===== src/rtl/multdiv_sequencer_pkg.sv =====
// Shared constants and state type for the multiply/divide sequencer and the
// control-signal decoder.
package multdiv_sequencer_pkg;

  localparam logic [4:0] OPC_RTYPE = 5'b00000;
  localparam logic [4:0] ALUOP_MUL = 5'b00110;
  localparam logic [4:0] ALUOP_DIV = 5'b00111;

  localparam int unsigned ITER_DEFAULT  = 32;
  localparam int unsigned RSTATUS_REG   = 30;
  localparam int unsigned MUL_OVF_CODE  = 4;
  localparam int unsigned DIV_ZERO_CODE = 5;

  typedef enum logic [1:0] {
    IDLE = 2'd0,
    RUN  = 2'd1,
    DONE = 2'd2
  } state_e;

  function automatic logic is_multdiv(input logic [4:0] opcode, input logic [4:0] aluop);
    return (opcode == OPC_RTYPE) && ((aluop == ALUOP_MUL) || (aluop == ALUOP_DIV));
  endfunction

endpackage


===== src/rtl/multdiv_iter_counter.sv =====
// Iteration counter for multi-cycle units: load clears, enable counts up,
// tc flags the last iteration (ITER-1).
module multdiv_iter_counter #(
  parameter int unsigned ITER = 32
) (
  input  logic clock,
  input  logic reset,
  input  logic load,
  input  logic en,
  output logic tc
);

  localparam int unsigned CW = $clog2(ITER) + 1;

  logic [CW-1:0] cnt;

  always_ff @(posedge clock) begin
    if (!reset) begin
      cnt <= '0;
    end else if (load) begin
      cnt <= '0;
    end else if (en) begin
      cnt <= cnt + CW'(1);
    end
  end

  assign tc = (cnt == CW'(ITER - 1));

endmodule


===== src/rtl/multdiv_sequencer.sv =====
// Multi-cycle controller for the iterative multiply/divide datapath: stalls the
// pipeline for ITER step cycles, then issues one write-back (rd or rstatus).
module multdiv_sequencer
  import multdiv_sequencer_pkg::*;
#(
  parameter int unsigned ITER          = ITER_DEFAULT,
  parameter int unsigned RSTATUS_REG   = multdiv_sequencer_pkg::RSTATUS_REG,
  parameter int unsigned MUL_OVF_CODE  = multdiv_sequencer_pkg::MUL_OVF_CODE,
  parameter int unsigned DIV_ZERO_CODE = multdiv_sequencer_pkg::DIV_ZERO_CODE
) (
  input  logic        clock,
  input  logic        reset,
  input  logic        in_valid,
  input  logic [4:0]  opcode,
  input  logic [4:0]  aluop,
  input  logic [4:0]  rd,
  input  logic        flush,
  input  logic        dp_zero_divisor,
  input  logic        dp_overflow,
  output logic        stall,
  output logic        dp_load,
  output logic        dp_step,
  output logic        dp_is_div,
  output logic        wb_valid,
  output logic [4:0]  wb_rd,
  output logic        wb_sel_status,
  output logic [31:0] wb_status
);

  state_e     state_q, state_d;
  logic [4:0] rd_q;
  logic       is_div_q;
  logic       div0_q;
  logic       accept;
  logic       cnt_tc;
  logic       exc;

  assign accept = (state_q == IDLE) && in_valid && is_multdiv(opcode, aluop) && !flush;

  multdiv_iter_counter #(
    .ITER (ITER)
  ) u_iter_counter (
    .clock (clock),
    .reset (reset),
    .load  (accept),
    .en    (state_q == RUN),
    .tc    (cnt_tc)
  );

  always_ff @(posedge clock) begin
    if (!reset) begin
      state_q  <= IDLE;
      rd_q     <= '0;
      is_div_q <= 1'b0;
      div0_q   <= 1'b0;
    end else begin
      state_q <= state_d;
      if (accept) begin
        rd_q     <= rd;
        is_div_q <= aluop[0];
        div0_q   <= aluop[0] & dp_zero_divisor;
      end
    end
  end

  always_comb begin
    state_d       = state_q;
    stall         = 1'b0;
    dp_load       = 1'b0;
    dp_step       = 1'b0;
    dp_is_div     = 1'b0;
    wb_valid      = 1'b0;
    wb_rd         = '0;
    wb_sel_status = 1'b0;
    wb_status     = '0;
    exc           = 1'b0;

    case (state_q)
      IDLE: begin
        stall     = accept;
        dp_load   = accept;
        dp_is_div = accept & aluop[0];
        if (accept) begin
          state_d = (aluop[0] & dp_zero_divisor) ? DONE : RUN;
        end
      end
      RUN: begin
        stall     = 1'b1;
        dp_step   = 1'b1;
        dp_is_div = is_div_q;
        if (flush) begin
          state_d = IDLE;
        end else if (cnt_tc) begin
          state_d = DONE;
        end
      end
      DONE: begin
        dp_is_div = is_div_q;
        state_d   = IDLE;
        exc       = div0_q | (!is_div_q & dp_overflow);
        if (exc) begin
          wb_valid      = !flush;
          wb_rd         = 5'(RSTATUS_REG);
          wb_sel_status = 1'b1;
          wb_status     = div0_q ? 32'(DIV_ZERO_CODE) : 32'(MUL_OVF_CODE);
        end else begin
          // $r0 is hardwired: a non-exception result targeting it is dropped
          wb_valid = (rd_q != 5'd0) && !flush;
          wb_rd    = rd_q;
        end
      end
      default: state_d = IDLE;
    endcase

    if (!reset) begin
      stall         = 1'b0;
      dp_load       = 1'b0;
      dp_step       = 1'b0;
      dp_is_div     = 1'b0;
      wb_valid      = 1'b0;
      wb_rd         = '0;
      wb_sel_status = 1'b0;
      wb_status     = '0;
    end
  end

endmodule


===== config.mk =====
export PLATFORM = asap7
export DESIGN_NAME = multdiv_sequencer
export DESIGN_NICKNAME = d
export VERILOG_FILES = /design/src/rtl/multdiv_sequencer_pkg.sv /design/src/rtl/multdiv_iter_counter.sv /design/src/rtl/multdiv_sequencer.sv
export SDC_FILE = /design/constraint.sdc
export NUM_CORES = 1
export LEC_CHECK = 0
export BUFFER_PORTS_ARGS = -buffer_cell BUFx4_ASAP7_75t_R
export CORE_MARGIN = 2
export CORE_UTILIZATION = 45
export CORNER = TC
export DETAILED_ROUTE_END_ITERATION = 10
export PLACE_DENSITY = 0.79
export SLEW_MARGIN = 25
export SYNTH_ARGS = -nofsm -noshare
export SYNTH_HDL_FRONTEND = slang
export SYNTH_HIERARCHICAL = 1
export SYNTH_MINIMUM_KEEP_SIZE = 0
export SYNTH_SLANG_ARGS = --single-unit

===== constraint.sdc =====
# times in ps, capacitances in fF
create_clock -name clock -period 426 [get_ports clock]
set_input_delay 21.3 -clock clock [delete_from_list [all_inputs] [get_ports clock]]
set_output_delay 21.3 -clock clock [all_outputs]
set_load 2 [all_outputs]

-- After elaboration in Yosys (flattened, before gate mapping)
Index checks and enable logic that the tools add are counted.
- add/subtract/negate cells: 1
- eq/ne operators: 7
- multiplexer cells: 26
- bitwise gates (word level): 5
- reduce and logical (&&, ||, !) cells: 14
- operators with widths (cell ; count):
    $mux W32 ; 1
    $mux W5 ; 3
    $mux W1 ; 13
    $eq A5 B3 Y1 const B ; 2
    $mux W2 ; 4
    $add A6 B1 Y6 const B ; 1
    $eq A6 B5 Y1 const B ; 1
    $mux W3 ; 2
    $logic_and A1 B1 Y1 ; 5
    $logic_not A5 Y1 ; 1
    $reduce_bool A5 Y1 ; 1
    $pmux W1 S2 ; 2
    $pmux W2 S2 ; 1
    $reduce_or A2 Y1 ; 2
    $and A1 B1 Y1 ; 3
    $ne A3 B3 Y1 const B ; 1
    $eq A2 B1 Y1 const B ; 1
    $eq A2 B2 Y1 const B ; 1
    $logic_not A1 Y1 ; 2
    $logic_not A2 Y1 ; 1
    $ne A2 B2 Y1 const B ; 1
    $reduce_and A2 Y1 ; 1
    $logic_or A1 B1 Y1 ; 1
    $not A1 Y1 ; 1
    $or A1 B1 Y1 ; 1
- bits in registers: 15
- bits of input ports: 21

-- Logic depth before layout (Yosys ltp)
Gate-level depths: netlist of run 1.
- depth after elaboration: 8
- mapped depth: 8
- gate-level depth less buffers: 6

-- Modules after synthesis
The synthesis of run 1 kept the hierarchy.
- by module, submodules not included (module ; instances ; cells each ; area each (sq um)):
    multdiv_sequencer ; 1 ; 105 ; 10.935
    multdiv_iter_counter ; 1 ; 35 ; 4.826

-- Worst setup path after synthesis of run 1
No wires, ideal clock.
- kind: reg2reg
- start: register state_q[0]
- end: register u_iter_counter.cnt[4]
- library setup time: 6.8 ps
- data arrival time: 246.0 ps
- setup slack: 173.2 ps
- cell stages (with the launch flop): 8
- period minus slack after synthesis: 252.8 ps
- path through: DFFHQNx1 -> NAND2x1 -> OR4x2 -> NOR2x2 -> BUFx12f -> INVx1 -> AND2x2 -> OA211x2
- cells in the longest elaborated chain, start to end: 5
- RTL lines (what ; line ; text):
    start, declared ; multdiv_sequencer.sv:30 ; state_e state_q, state_d;
    start signal, assigned ; multdiv_sequencer.sv:57 ; state_q <= state_d;
    $logic_not A2 Y1 ; multdiv_sequencer.sv:38 ; assign accept = (state_q == IDLE) && in_valid && is_multdiv(opcode, aluop) && !flush;
    $logic_and A1 B1 Y1 (3 in series) ; multdiv_sequencer.sv:38 ;
    named net accept ; multdiv_sequencer.sv:34 ; logic accept;
    $reduce_or A2 Y1 (no source line) ; n/a ;
    end signal, assigned ; multdiv_iter_counter.sv:23 ; cnt <= cnt + CW'(1);
    end, declared ; multdiv_iter_counter.sv:15 ; logic [CW-1:0] cnt;
The timed path passes the listed nets, and every way through them passes these cells.
A chain may end at the register's enable or synchronous reset.

-- Worst setup path in the final report of run 1
- start: register state_q[0]
- end: output dp_is_div
- cells in the longest elaborated chain, start to end: 7
- RTL lines (what ; line ; text):
    $logic_not A2 Y1 ; multdiv_sequencer.sv:38, multdiv_sequencer.sv:78 ;
    $logic_and A1 B1 Y1 (3 in series) ; multdiv_sequencer.sv:38 ;
    $and A1 B1 Y1 ; multdiv_sequencer.sv:82 ; dp_is_div = accept & aluop[0];
    $pmux W1 S2 * ; multdiv_sequencer.sv:78 ; case (state_q)
    $mux W1 * ; multdiv_sequencer.sv:115 ; if (!reset) begin
    end, declared ; multdiv_sequencer.sv:23 ; output logic dp_is_div,
Mark *: on every way between the ends. The rest lies on a longest branch, timed or not.

==> flow_metrics.tcl, run 1 <==
set metrics [dict create \
    ys_seq_area_share_pct 27.8 \
    cts_resized 0 \
    holdPathEnd "u_iter_counter/cnt[0]" \
    hold_slack_ps 13.3 \
    start_util_pct 47.7 \
    design.core.area_um2 33.1 \
    endpoint_kind "output pin" \
    fin_skew_ps 3.19 \
    ioPinCount 64 \
    finalNonFillerCells 212 \
    place.gp.congestion 0.489 \
    dr.first_iter.drc_count 50 \
    slew_headroom_pct 72.2 \
    drt_first_pass_iters 2 \
    clk_latency_ps 43 \
    synth_top_area_share_pct 27.8 \
    cp-start-kind "register" \
    reg2reg_from "state_q[0]" \
    grt_pass1_wl_um 571 \
    vias 1197 \
    ys_seq_elements 15 \
    nets 192 \
    setup_slack_ps 125 \
    area_growth_pct 21.1 \
    place_area_um2 18.7 \
    leakagePower_nw 17.5 \
    clockBufferDepth 2 \
    design_area_um2 19.1 \
    timing.rr.end "u_iter_counter/cnt[4]" \
    whs_path_depth 2 \
    worst-r2r-cell-count 6 \
    post-synth-top-area-cell "DFFHQNx1" \
    power_mw 0.0847 \
    cts_tree "built" \
    grt_use_total_pct 4.49 \
    clkTransAtPathRegs_ps 27 \
    use_m4_pct 3.16 \
    drc_errors 0 \
    drive_above_1_share_pct 38.2 \
    drt-m2-wl_um 116 \
    hold_buffers 0 \
    ant_nets 0 \
    fin_crit_sh_pct 70.7 \
    fp-row-count 21 \
    first_global_vias 1136 \
    die_w_um 9.92 \
    final_util_pct 57.7 \
    grt_max_degree 19 \
    fmax_mhz 3320 \
    wl_um 366 \
    slew_violations 0 \
    rrSetupSlack_ps 159 \
    root_buffer "BUFx2" \
    crit_type "register to output pin" \
    m3_usage_pct 8.79 \
    use_m2_pct 8.17 \
    ys_warn_count 33 \
    syn_area_um2 15.8 \
    htreeDepth 1 \
    cts_setup_buffers 0 \
    die_h_um 9.92 \
    hold_viol 0 \
    layout_commonest_cell "BUFx4" \
    p_per_area_mw_per_mm2 4440 \
    drv_cap 0 \
    grt.overflow.total 0 \
    ir_drop_mv 3.40 \
    yosysUniqueCellTypes 26 \
    top_usage_layer "M3" \
    via_per_inst 5.65 \
    dp_slack_ps 151 \
    wl_m4_um 49 \
    clock-sinks 15 \
    wl_m3_um 168 \
    avgSynthCellArea_um2 0.113 \
    worstPathArrival_ps 280 \
    port-buffer-count 33 \
    final_cell_mix "BUFx4, TIELOx1, INVx1" \
    hold_path_class "input port to register" \
    dp.cells 208 \
    rsz0062_at_grt "no" \
    synth.area.top_cells "DFFHQNx1, BUFx2, OA211x2" \
    min-delay-start "reset" \
    cts_buffers 3 \
    syn_inst 140 \
    path_max_fanout 13 \
    layout_min_cycle_time_ps 301 \
    fin_tns_setup_ps 0 \
    crit_required_ps 405 \
    finalSetupViolCount 0 \
    wl_per_cell_um 1.73 \
    fp.dieArea_um2 98.4 \
    dp_hpwl_um 327 \
    diodes 0 \
    outcome "completed" \
    worstMarginPinSlew_ps 89.0 \
]
-- routing by layer --
layer  share of wire, %  vias up
M1                    -      473
M7                    0        -
M4                   13       42
M5                  8.5        0
M3                   46      109
M6                    0        0
M2                   32      573
-- final cells by class --
class,count,area [um^2]
Inverter,18,0.787
Clock buffer,4,0.423
Tap cell,42,1.22
Multi-Input combinational cell,70,7.60
Fill cell,200,14.0
Tie cell,30,1.31
Timing Repair Buffer,33,3.37
Sequential cell,15,4.37
-- worst max path at each step --
stage / from / slack [ps] / depth (start not counted) / to
3_5_place_dp: opcode[0] / 151 / 7 / u_iter_counter/cnt[4]
2_1_floorplan: state_q[0] / 173 / 7 / u_iter_counter/cnt[4]
5_1_grt: state_q[0] / 113 / 5 / wb_rd[0]
3_3_place_gp: opcode[0] / 154 / 7 / u_iter_counter/cnt[4]
6_report: state_q[0] / 125 / 5 / dp_is_div
4_1_cts: state_q[0] / 123 / 5 / wb_rd[0]
-- Yosys cell counts --
| cell | n |
|---|---|
| AND2x2 | 6 |
| AND3x1 | 10 |
| AND3x2 | 1 |
| AND4x1 | 1 |
| AO21x1 | 2 |
| AO21x2 | 3 |
| AO31x2 | 3 |
| AO32x1 | 1 |
| AOI21x1 | 5 |
| BUFx12f | 1 |
| BUFx2 | 33 |
| BUFx6f | 2 |
| DFFHQNx1 | 15 |
| INVx1 | 18 |
| NAND2x1 | 3 |
| NOR2x1 | 4 |
| NOR2x2 | 1 |
| NOR3x1 | 2 |
| OA211x2 | 10 |
| OA21x2 | 1 |
| OAI21x1 | 2 |
| OR3x1 | 9 |
| OR4x2 | 2 |
| OR5x1 | 3 |
| TIELOx1 | 1 |
| XNOR2x2 | 1 |
-- power breakdown --
part | internal, mW | leakage [nW] | switching (mW)
logic | 0.00558 | 13.7 | 0.00700
clock network | 0.0170 | 0.512 | 0.0137
registers | 0.0414 | 3.28 | 0.0000142
total | 0.0640 | 17.5 | 0.0207
-- critical path, stage by stage (launching register included) --
cell and delay (ps):
DFFHQNx1 71, NAND2x1 16, OR4x2 61, NOR2x2 31
AO32x1 31, BUFx4 26
-- logic make-up after synthesis --
family	count (synthesis)	synth area share, %
AO/OA/AOI/OAI	27	21.5
other	1	0.278
XOR/XNOR	1	1.02
flip-flops	15	27.8
buffers and inverters	54	23.8
AND/OR/NAND/NOR	42	25.7
-- sequential cells by signal, summed over array words and instances (netlist names) --
| register | count |
|---|---|
| u_iter_counter/cnt | 6 |
| is_div_q | 1 |
| state_q | 2 |
| rd_q | 5 |
| div0_q | 1 |
(Power assumes the default switching activity.)
==> run 2: changes to the inputs <==
==> constraint.sdc (replaced) <==
# times in ps, capacitances in fF
create_clock -name clock -period 290 [get_ports clock]
set_input_delay 14.5 -clock clock [delete_from_list [all_inputs] [get_ports clock]]
set_output_delay 14.5 -clock clock [all_outputs]
set_load 2 [all_outputs]
==> run 2 against run 1 <==
Sequential power rose by 47%; via count rose by 2.3%; sequential share of layout area fell by 0.58 points; clock skew rose by 0.28 ps; global-route usage barely moved; count of clock-buffer cells in the layout did not move; register-to-register slack got worse by 130 ps; flip-flop and latch count did not move; design area rose by 2.6%.
==> flow_metrics.tcl, run 2 (same netlist as run 1, synthesis figures left out) <==
set metrics [dict create \
    layout_min_cycle_time_ps 278 \
    max_flop_register "u_iter_counter/cnt" \
    dr.first_iter.drc_count 52 \
    clockBufferDepth 2 \
    largest_reg_flops 6 \
    htreeDepth 1 \
    drc_errors 0 \
    layout_commonest_cell "BUFx4" \
    timing.rr.end "u_iter_counter/cnt[4]" \
    rsz0062_at_grt "no" \
    hold_slack_ps 8.23 \
    clk_latency_ps 42 \
    fp-row-count 21 \
    vias 1224 \
    power_switching_share_pct 25.7 \
    crit_required_ps 276 \
    design.core.area_um2 33.1 \
    combPwrFrac_pct 16.6 \
    seq_power_share_pct 54.4 \
    grt_pass1_wl_um 575 \
    place.gp.congestion 0.493 \
    drv_cap 0 \
    grt.overflow.total 0 \
    path_max_fanout 9 \
    wl_um 375 \
    p_per_area_mw_per_mm2 5710 \
    endpoint_kind "output pin" \
    worst-r2r-cell-count 6 \
    grt_max_degree 19 \
    grt_use_total_pct 4.52 \
    finalSetupViolCount 0 \
    rrSetupSlack_ps 34 \
    wl_m4_um 39 \
    cp-start-kind "register" \
    slew_violations 0 \
    clockPowerShare_pct 29.0 \
    root_buffer "BUFx2" \
    drive_above_1_share_pct 41.2 \
    drt_first_pass_iters 2 \
    drt-m2-wl_um 125 \
    reg2reg_from "state_q[0]" \
    slew_headroom_pct 79.9 \
    ant_nets 0 \
    cts_tree "built" \
    die_h_um 9.92 \
    crit_type "register to output pin" \
    hold_viol 0 \
    fin_skew_ps 3.47 \
    clkTransAtPathRegs_ps 26 \
    clock-sinks 15 \
    outcome "completed" \
    nets 199 \
    final_util_pct 59.2 \
    wl_m3_um 180 \
    worstPathArrival_ps 264 \
    fin_tns_setup_ps 0 \
    fin_crit_sh_pct 96.0 \
    first_global_vias 1177 \
    area_growth_pct 24.2 \
    hold_path_class "input port to register" \
    p_sw_mw 0.0287 \
    ir_drop_mv 3.32 \
    p_int_mw 0.0831 \
    endpoint "dp_is_div" \
    diodes 0 \
    top_regs "u_iter_counter/cnt: 6 flops, rd_q: 5 flops, state_q: 2 flops" \
    ioPinCount 64 \
    wl_per_cell_um 1.71 \
    fp.dieArea_um2 98.4 \
    final_cell_mix "BUFx4, TIELOx1, INVx1" \
    port-buffer-count 33 \
    worstMarginPinSlew_ps 64.4 \
    leakagePower_nw 18.7 \
    via_per_inst 5.59 \
    dp_hpwl_um 326 \
    crit_start "state_q[0]" \
    fmax_mhz 3590 \
    die_w_um 9.92 \
    start_util_pct 47.7 \
    cts_buffers 3 \
]
run 2: per-stage QoR:
stage | instances | area (um^2) | power, mW | worst slack, ps
after CTS | 215 | 19.2 | 0.112 | 6.81
after global routing | 219 | 19.6 | 0.116 | 0.382
after global placement | 209 | 18.7 | 0.0814 | 34.1
after floorplan | 169 | 17.0 | 0.0798 | 37.2
after detailed placement | 209 | 18.7 | 0.0815 | 27.8
final | 219 | 19.6 | 0.112 | 11.6
run 2: worst min-delay path by stage:
stage / from / end / slack, ps / depth (start not counted)
3_3_place_gp: reset / u_iter_counter/cnt[0] / 57 / 2
2_1_floorplan: reset / u_iter_counter/cnt[0] / 17 / 1
5_1_grt: reset / u_iter_counter/cnt[0] / 6 / 2
6_report: reset / u_iter_counter/cnt[0] / 8 / 2
3_5_place_dp: reset / u_iter_counter/cnt[0] / 57 / 2
4_1_cts: reset / u_iter_counter/cnt[0] / 7 / 2
run 2: final cells by class:
class                           count  area [um^2]
Fill cell                         193         13.5
Sequential cell                    15         4.37
Tap cell                           42         1.22
Multi-Input combinational cell     70         7.61
Tie cell                           30         1.31
Inverter                           18        0.787
Timing Repair Buffer               40         3.98
Clock buffer                        4        0.292
run 2: layer usage:
metal  track usage [%]  vias up  share of wire (%)
M7                   0        -                  0
M6                   0        0                  0
M5                2.29        0                8.0
M4                2.05       39                 10
M3                8.91       97                 48
M2                8.89      601                 33
M1                   -      487                  -
run 2: timing repair:
action / CTS / global route
hold buffers: 0 / 0
endpoints found under the setup margin: 2 / 3
pin swaps: 0 / 1
gates resized for setup: 1 / 0
setup buffers: 2 / 4
run 2: worst max-delay path, cell delays in order, from the launching register on:
cell	delay, ps
DFFHQNx1	64
NAND2x1	14
OR4x2	60
NOR2x2	28
AO32x1	29
BUFx4	26
run 2: power groups by stage:
stage | Clock (mW) | Sequential, mW | Combinational [mW]
2_1_floorplan | 0 | 0.0635 | 0.0163
3_3_place_gp | 0 | 0.0635 | 0.0179
3_5_place_dp | 0 | 0.0635 | 0.0180
4_1_cts | 0.0331 | 0.0608 | 0.0180
5_1_grt | 0.0355 | 0.0608 | 0.0197
6_report | 0.0324 | 0.0608 | 0.0186
==> run 3: changes to the inputs <==
--- a/config.mk
+++ b/config.mk
@@ -10,6 +10,7 @@
 export CORE_UTILIZATION = 45
 export CORNER = TC
 export DETAILED_ROUTE_END_ITERATION = 10
+export GPL_TIMING_DRIVEN = 0
 export PLACE_DENSITY = 0.79
 export SLEW_MARGIN = 25
 export SYNTH_ARGS = -nofsm -noshare
==> run 3 against run 2 <==
Clock skew is 0.88 ps higher; register-to-register slack lost 7 ps; critical path depth rose by 1; global-route usage grew 0.24 points; sequential share of layout area is 2.8 points lower; first-iteration DRC count fell by 12%; maximum frequency decreased by 2.5%; flip-flop and latch count unchanged; count of clock-buffer cells in the layout did not move; via count is 8.1% higher; sequential power barely moved; clock power is 4% higher.
==> flow_metrics.tcl, run 3 (same netlist as run 1, synthesis figures left out) <==
set metrics [dict create \
    first_global_vias 1242 \
    layout_min_cycle_time_ps 286 \
    vias 1323 \
    wl_m3_um 183 \
    slowest_stage "DFFHQNx1" \
    max_stage_delay_ps 71 \
    via_per_inst 5.23 \
    start_util_pct 47.7 \
    area_growth_pct 41.8 \
    fp-row-count 21 \
    whs_path_depth 3 \
    power_mw 0.121 \
    htreeDepth 1 \
    cp-start-kind "register" \
    max_flop_register "u_iter_counter/cnt" \
    hold_viol 0 \
    hold_path_class "input port to register" \
    crit_chain "NAND2x1 > OR4x2 > NOR2x2 > BUFx12f > AO21x2 > BUFx4" \
    slew_headroom_pct 79.3 \
    ir_drop_mv 4.21 \
    endpoint_kind "output pin" \
    ioPinCount 64 \
    endpoint "stall" \
    leakagePower_nw 24.1 \
    diodes 0 \
    worstSetupPathDepth 6 \
    path_buf_inv 2 \
    clkTransAtPathRegs_ps 29 \
    p_per_area_mw_per_mm2 5420 \
    reg2reg_from "state_q[0]" \
    drive_above_1_share_pct 50.7 \
    design.core.area_um2 33.1 \
    worst-r2r-cell-count 7 \
    final_cell_mix "BUFx2, BUFx4, TIELOx1" \
    grt_max_degree 11 \
    cts_buffers 3 \
    cts_tree "built" \
    wl_per_cell_um 1.56 \
    root_buffer "BUFx2" \
    worstPathArrival_ps 271 \
    die_h_um 9.92 \
    fin_skew_ps 4.35 \
    wl_m4_um 48 \
    outcome "completed" \
    top_layer "M5" \
    grt.overflow.total 0 \
    drc_errors 0 \
    fin_crit_sh_pct 98.5 \
    clk_latency_ps 44 \
    final_util_pct 67.6 \
    port-buffer-count 33 \
    path_max_fanout 10 \
    wl_um 395 \
    top_regs "u_iter_counter/cnt: 6 flops, rd_q: 5 flops, state_q: 2 flops" \
    clock-sinks 15 \
    rrSetupSlack_ps 27 \
    crit_required_ps 276 \
    crit_type "register to output pin" \
    worstMarginPinSlew_ps 66.3 \
    ant_nets 0 \
    largest_reg_flops 6 \
    timing.rr.end "u_iter_counter/cnt[4]" \
    grt_use_total_pct 4.76 \
    crit_start "state_q[0]" \
    drt_first_pass_iters 2 \
    dr.first_iter.drc_count 46 \
    min-delay-start "aluop[0]" \
    dp_hpwl_um 347 \
    slew_violations 0 \
    cp_top_family "simple AND/OR/NAND/NOR gates" \
    fmax_mhz 3500 \
    place.gp.congestion 0.500 \
    drt-m2-wl_um 127 \
    grt_pass1_wl_um 607 \
    nets 233 \
    fp.dieArea_um2 98.4 \
    rsz0062_at_grt "yes" \
    clockBufferDepth 2 \
    finalSetupViolCount 0 \
    drv_cap 0 \
    layout_commonest_cell "BUFx2" \
    die_w_um 9.92 \
]
run 3: where the power goes:
| part | total [mW] | switching, mW | internal [mW] |
|---|---|---|---|
| registers | 0.0608 | 0.0000204 | 0.0608 |
| clock network | 0.0337 | 0.0197 | 0.0141 |
| logic | 0.0265 | 0.0122 | 0.0143 |
| total | 0.121 | 0.0319 | 0.0891 |
run 3: area by class of cell:
class	instances	area, um^2
multi-input combinational	70	7.60
fill	195	10.7
clock buffer	4	0.292
buffer	36	2.96
timing repair buffer	38	3.79
tie	30	1.31
inverter	18	0.802
tap	42	1.22
sequential	15	4.37
run 3: what timing repair did:
| action | in CTS | in global routing |
|---|---|---|
| endpoints found under the hold margin | 0 | 1 |
| pin swaps | 1 | 1 |
| setup buffers | 2 | 2 |
| resized for setup | 0 | 1 |
| hold buffers | 0 | 1 |
| setup endpoints to repair | 3 | 4 |
run 3: how the worst min path moves through the flow:
stage / slack, ps / end
finish: 14 / div0_q
global route: 13 / div0_q
CTS: 1 / u_iter_counter/cnt[0]
detailed placement: 52 / u_iter_counter/cnt[0]
global placement: 51 / u_iter_counter/cnt[0]
floorplan: 17 / u_iter_counter/cnt[0]
run 3: worst min-delay path, cell delays in order:
cell,delay [ps]
BUFx4,23
AND3x1,15
AO21x2,22
run 3: per-stage QoR:
| stage | cells | TNS, ps | worst slack [ps] | hold slack [ps] | cell area, um^2 |
|---|---|---|---|---|---|
| after floorplan | 169 | 0 | 37.2 | 17.1 | 17.0 |
| after global placement | 244 | 0 | 25.2 | 50.7 | 21.6 |
| after detailed placement | 244 | 0 | 24.2 | 51.7 | 21.6 |
| after CTS | 250 | 0 | 3.18 | 1.24 | 22.1 |
| after global routing | 253 | -5.47 | -3.20 | 13.0 | 22.4 |
| final | 253 | 0 | 4.44 | 13.9 | 22.4 |
run 3: per-layer routing:
| layer | GRT usage [%] | vias to the layer above |
|---|---|---|
| M7 | 0 | - |
| M6 | 0 | 0 |
| M5 | 2.67 | 0 |
| M4 | 2.87 | 39 |
| M3 | 9.34 | 96 |
| M2 | 8.55 | 633 |
| M1 | - | 555 |
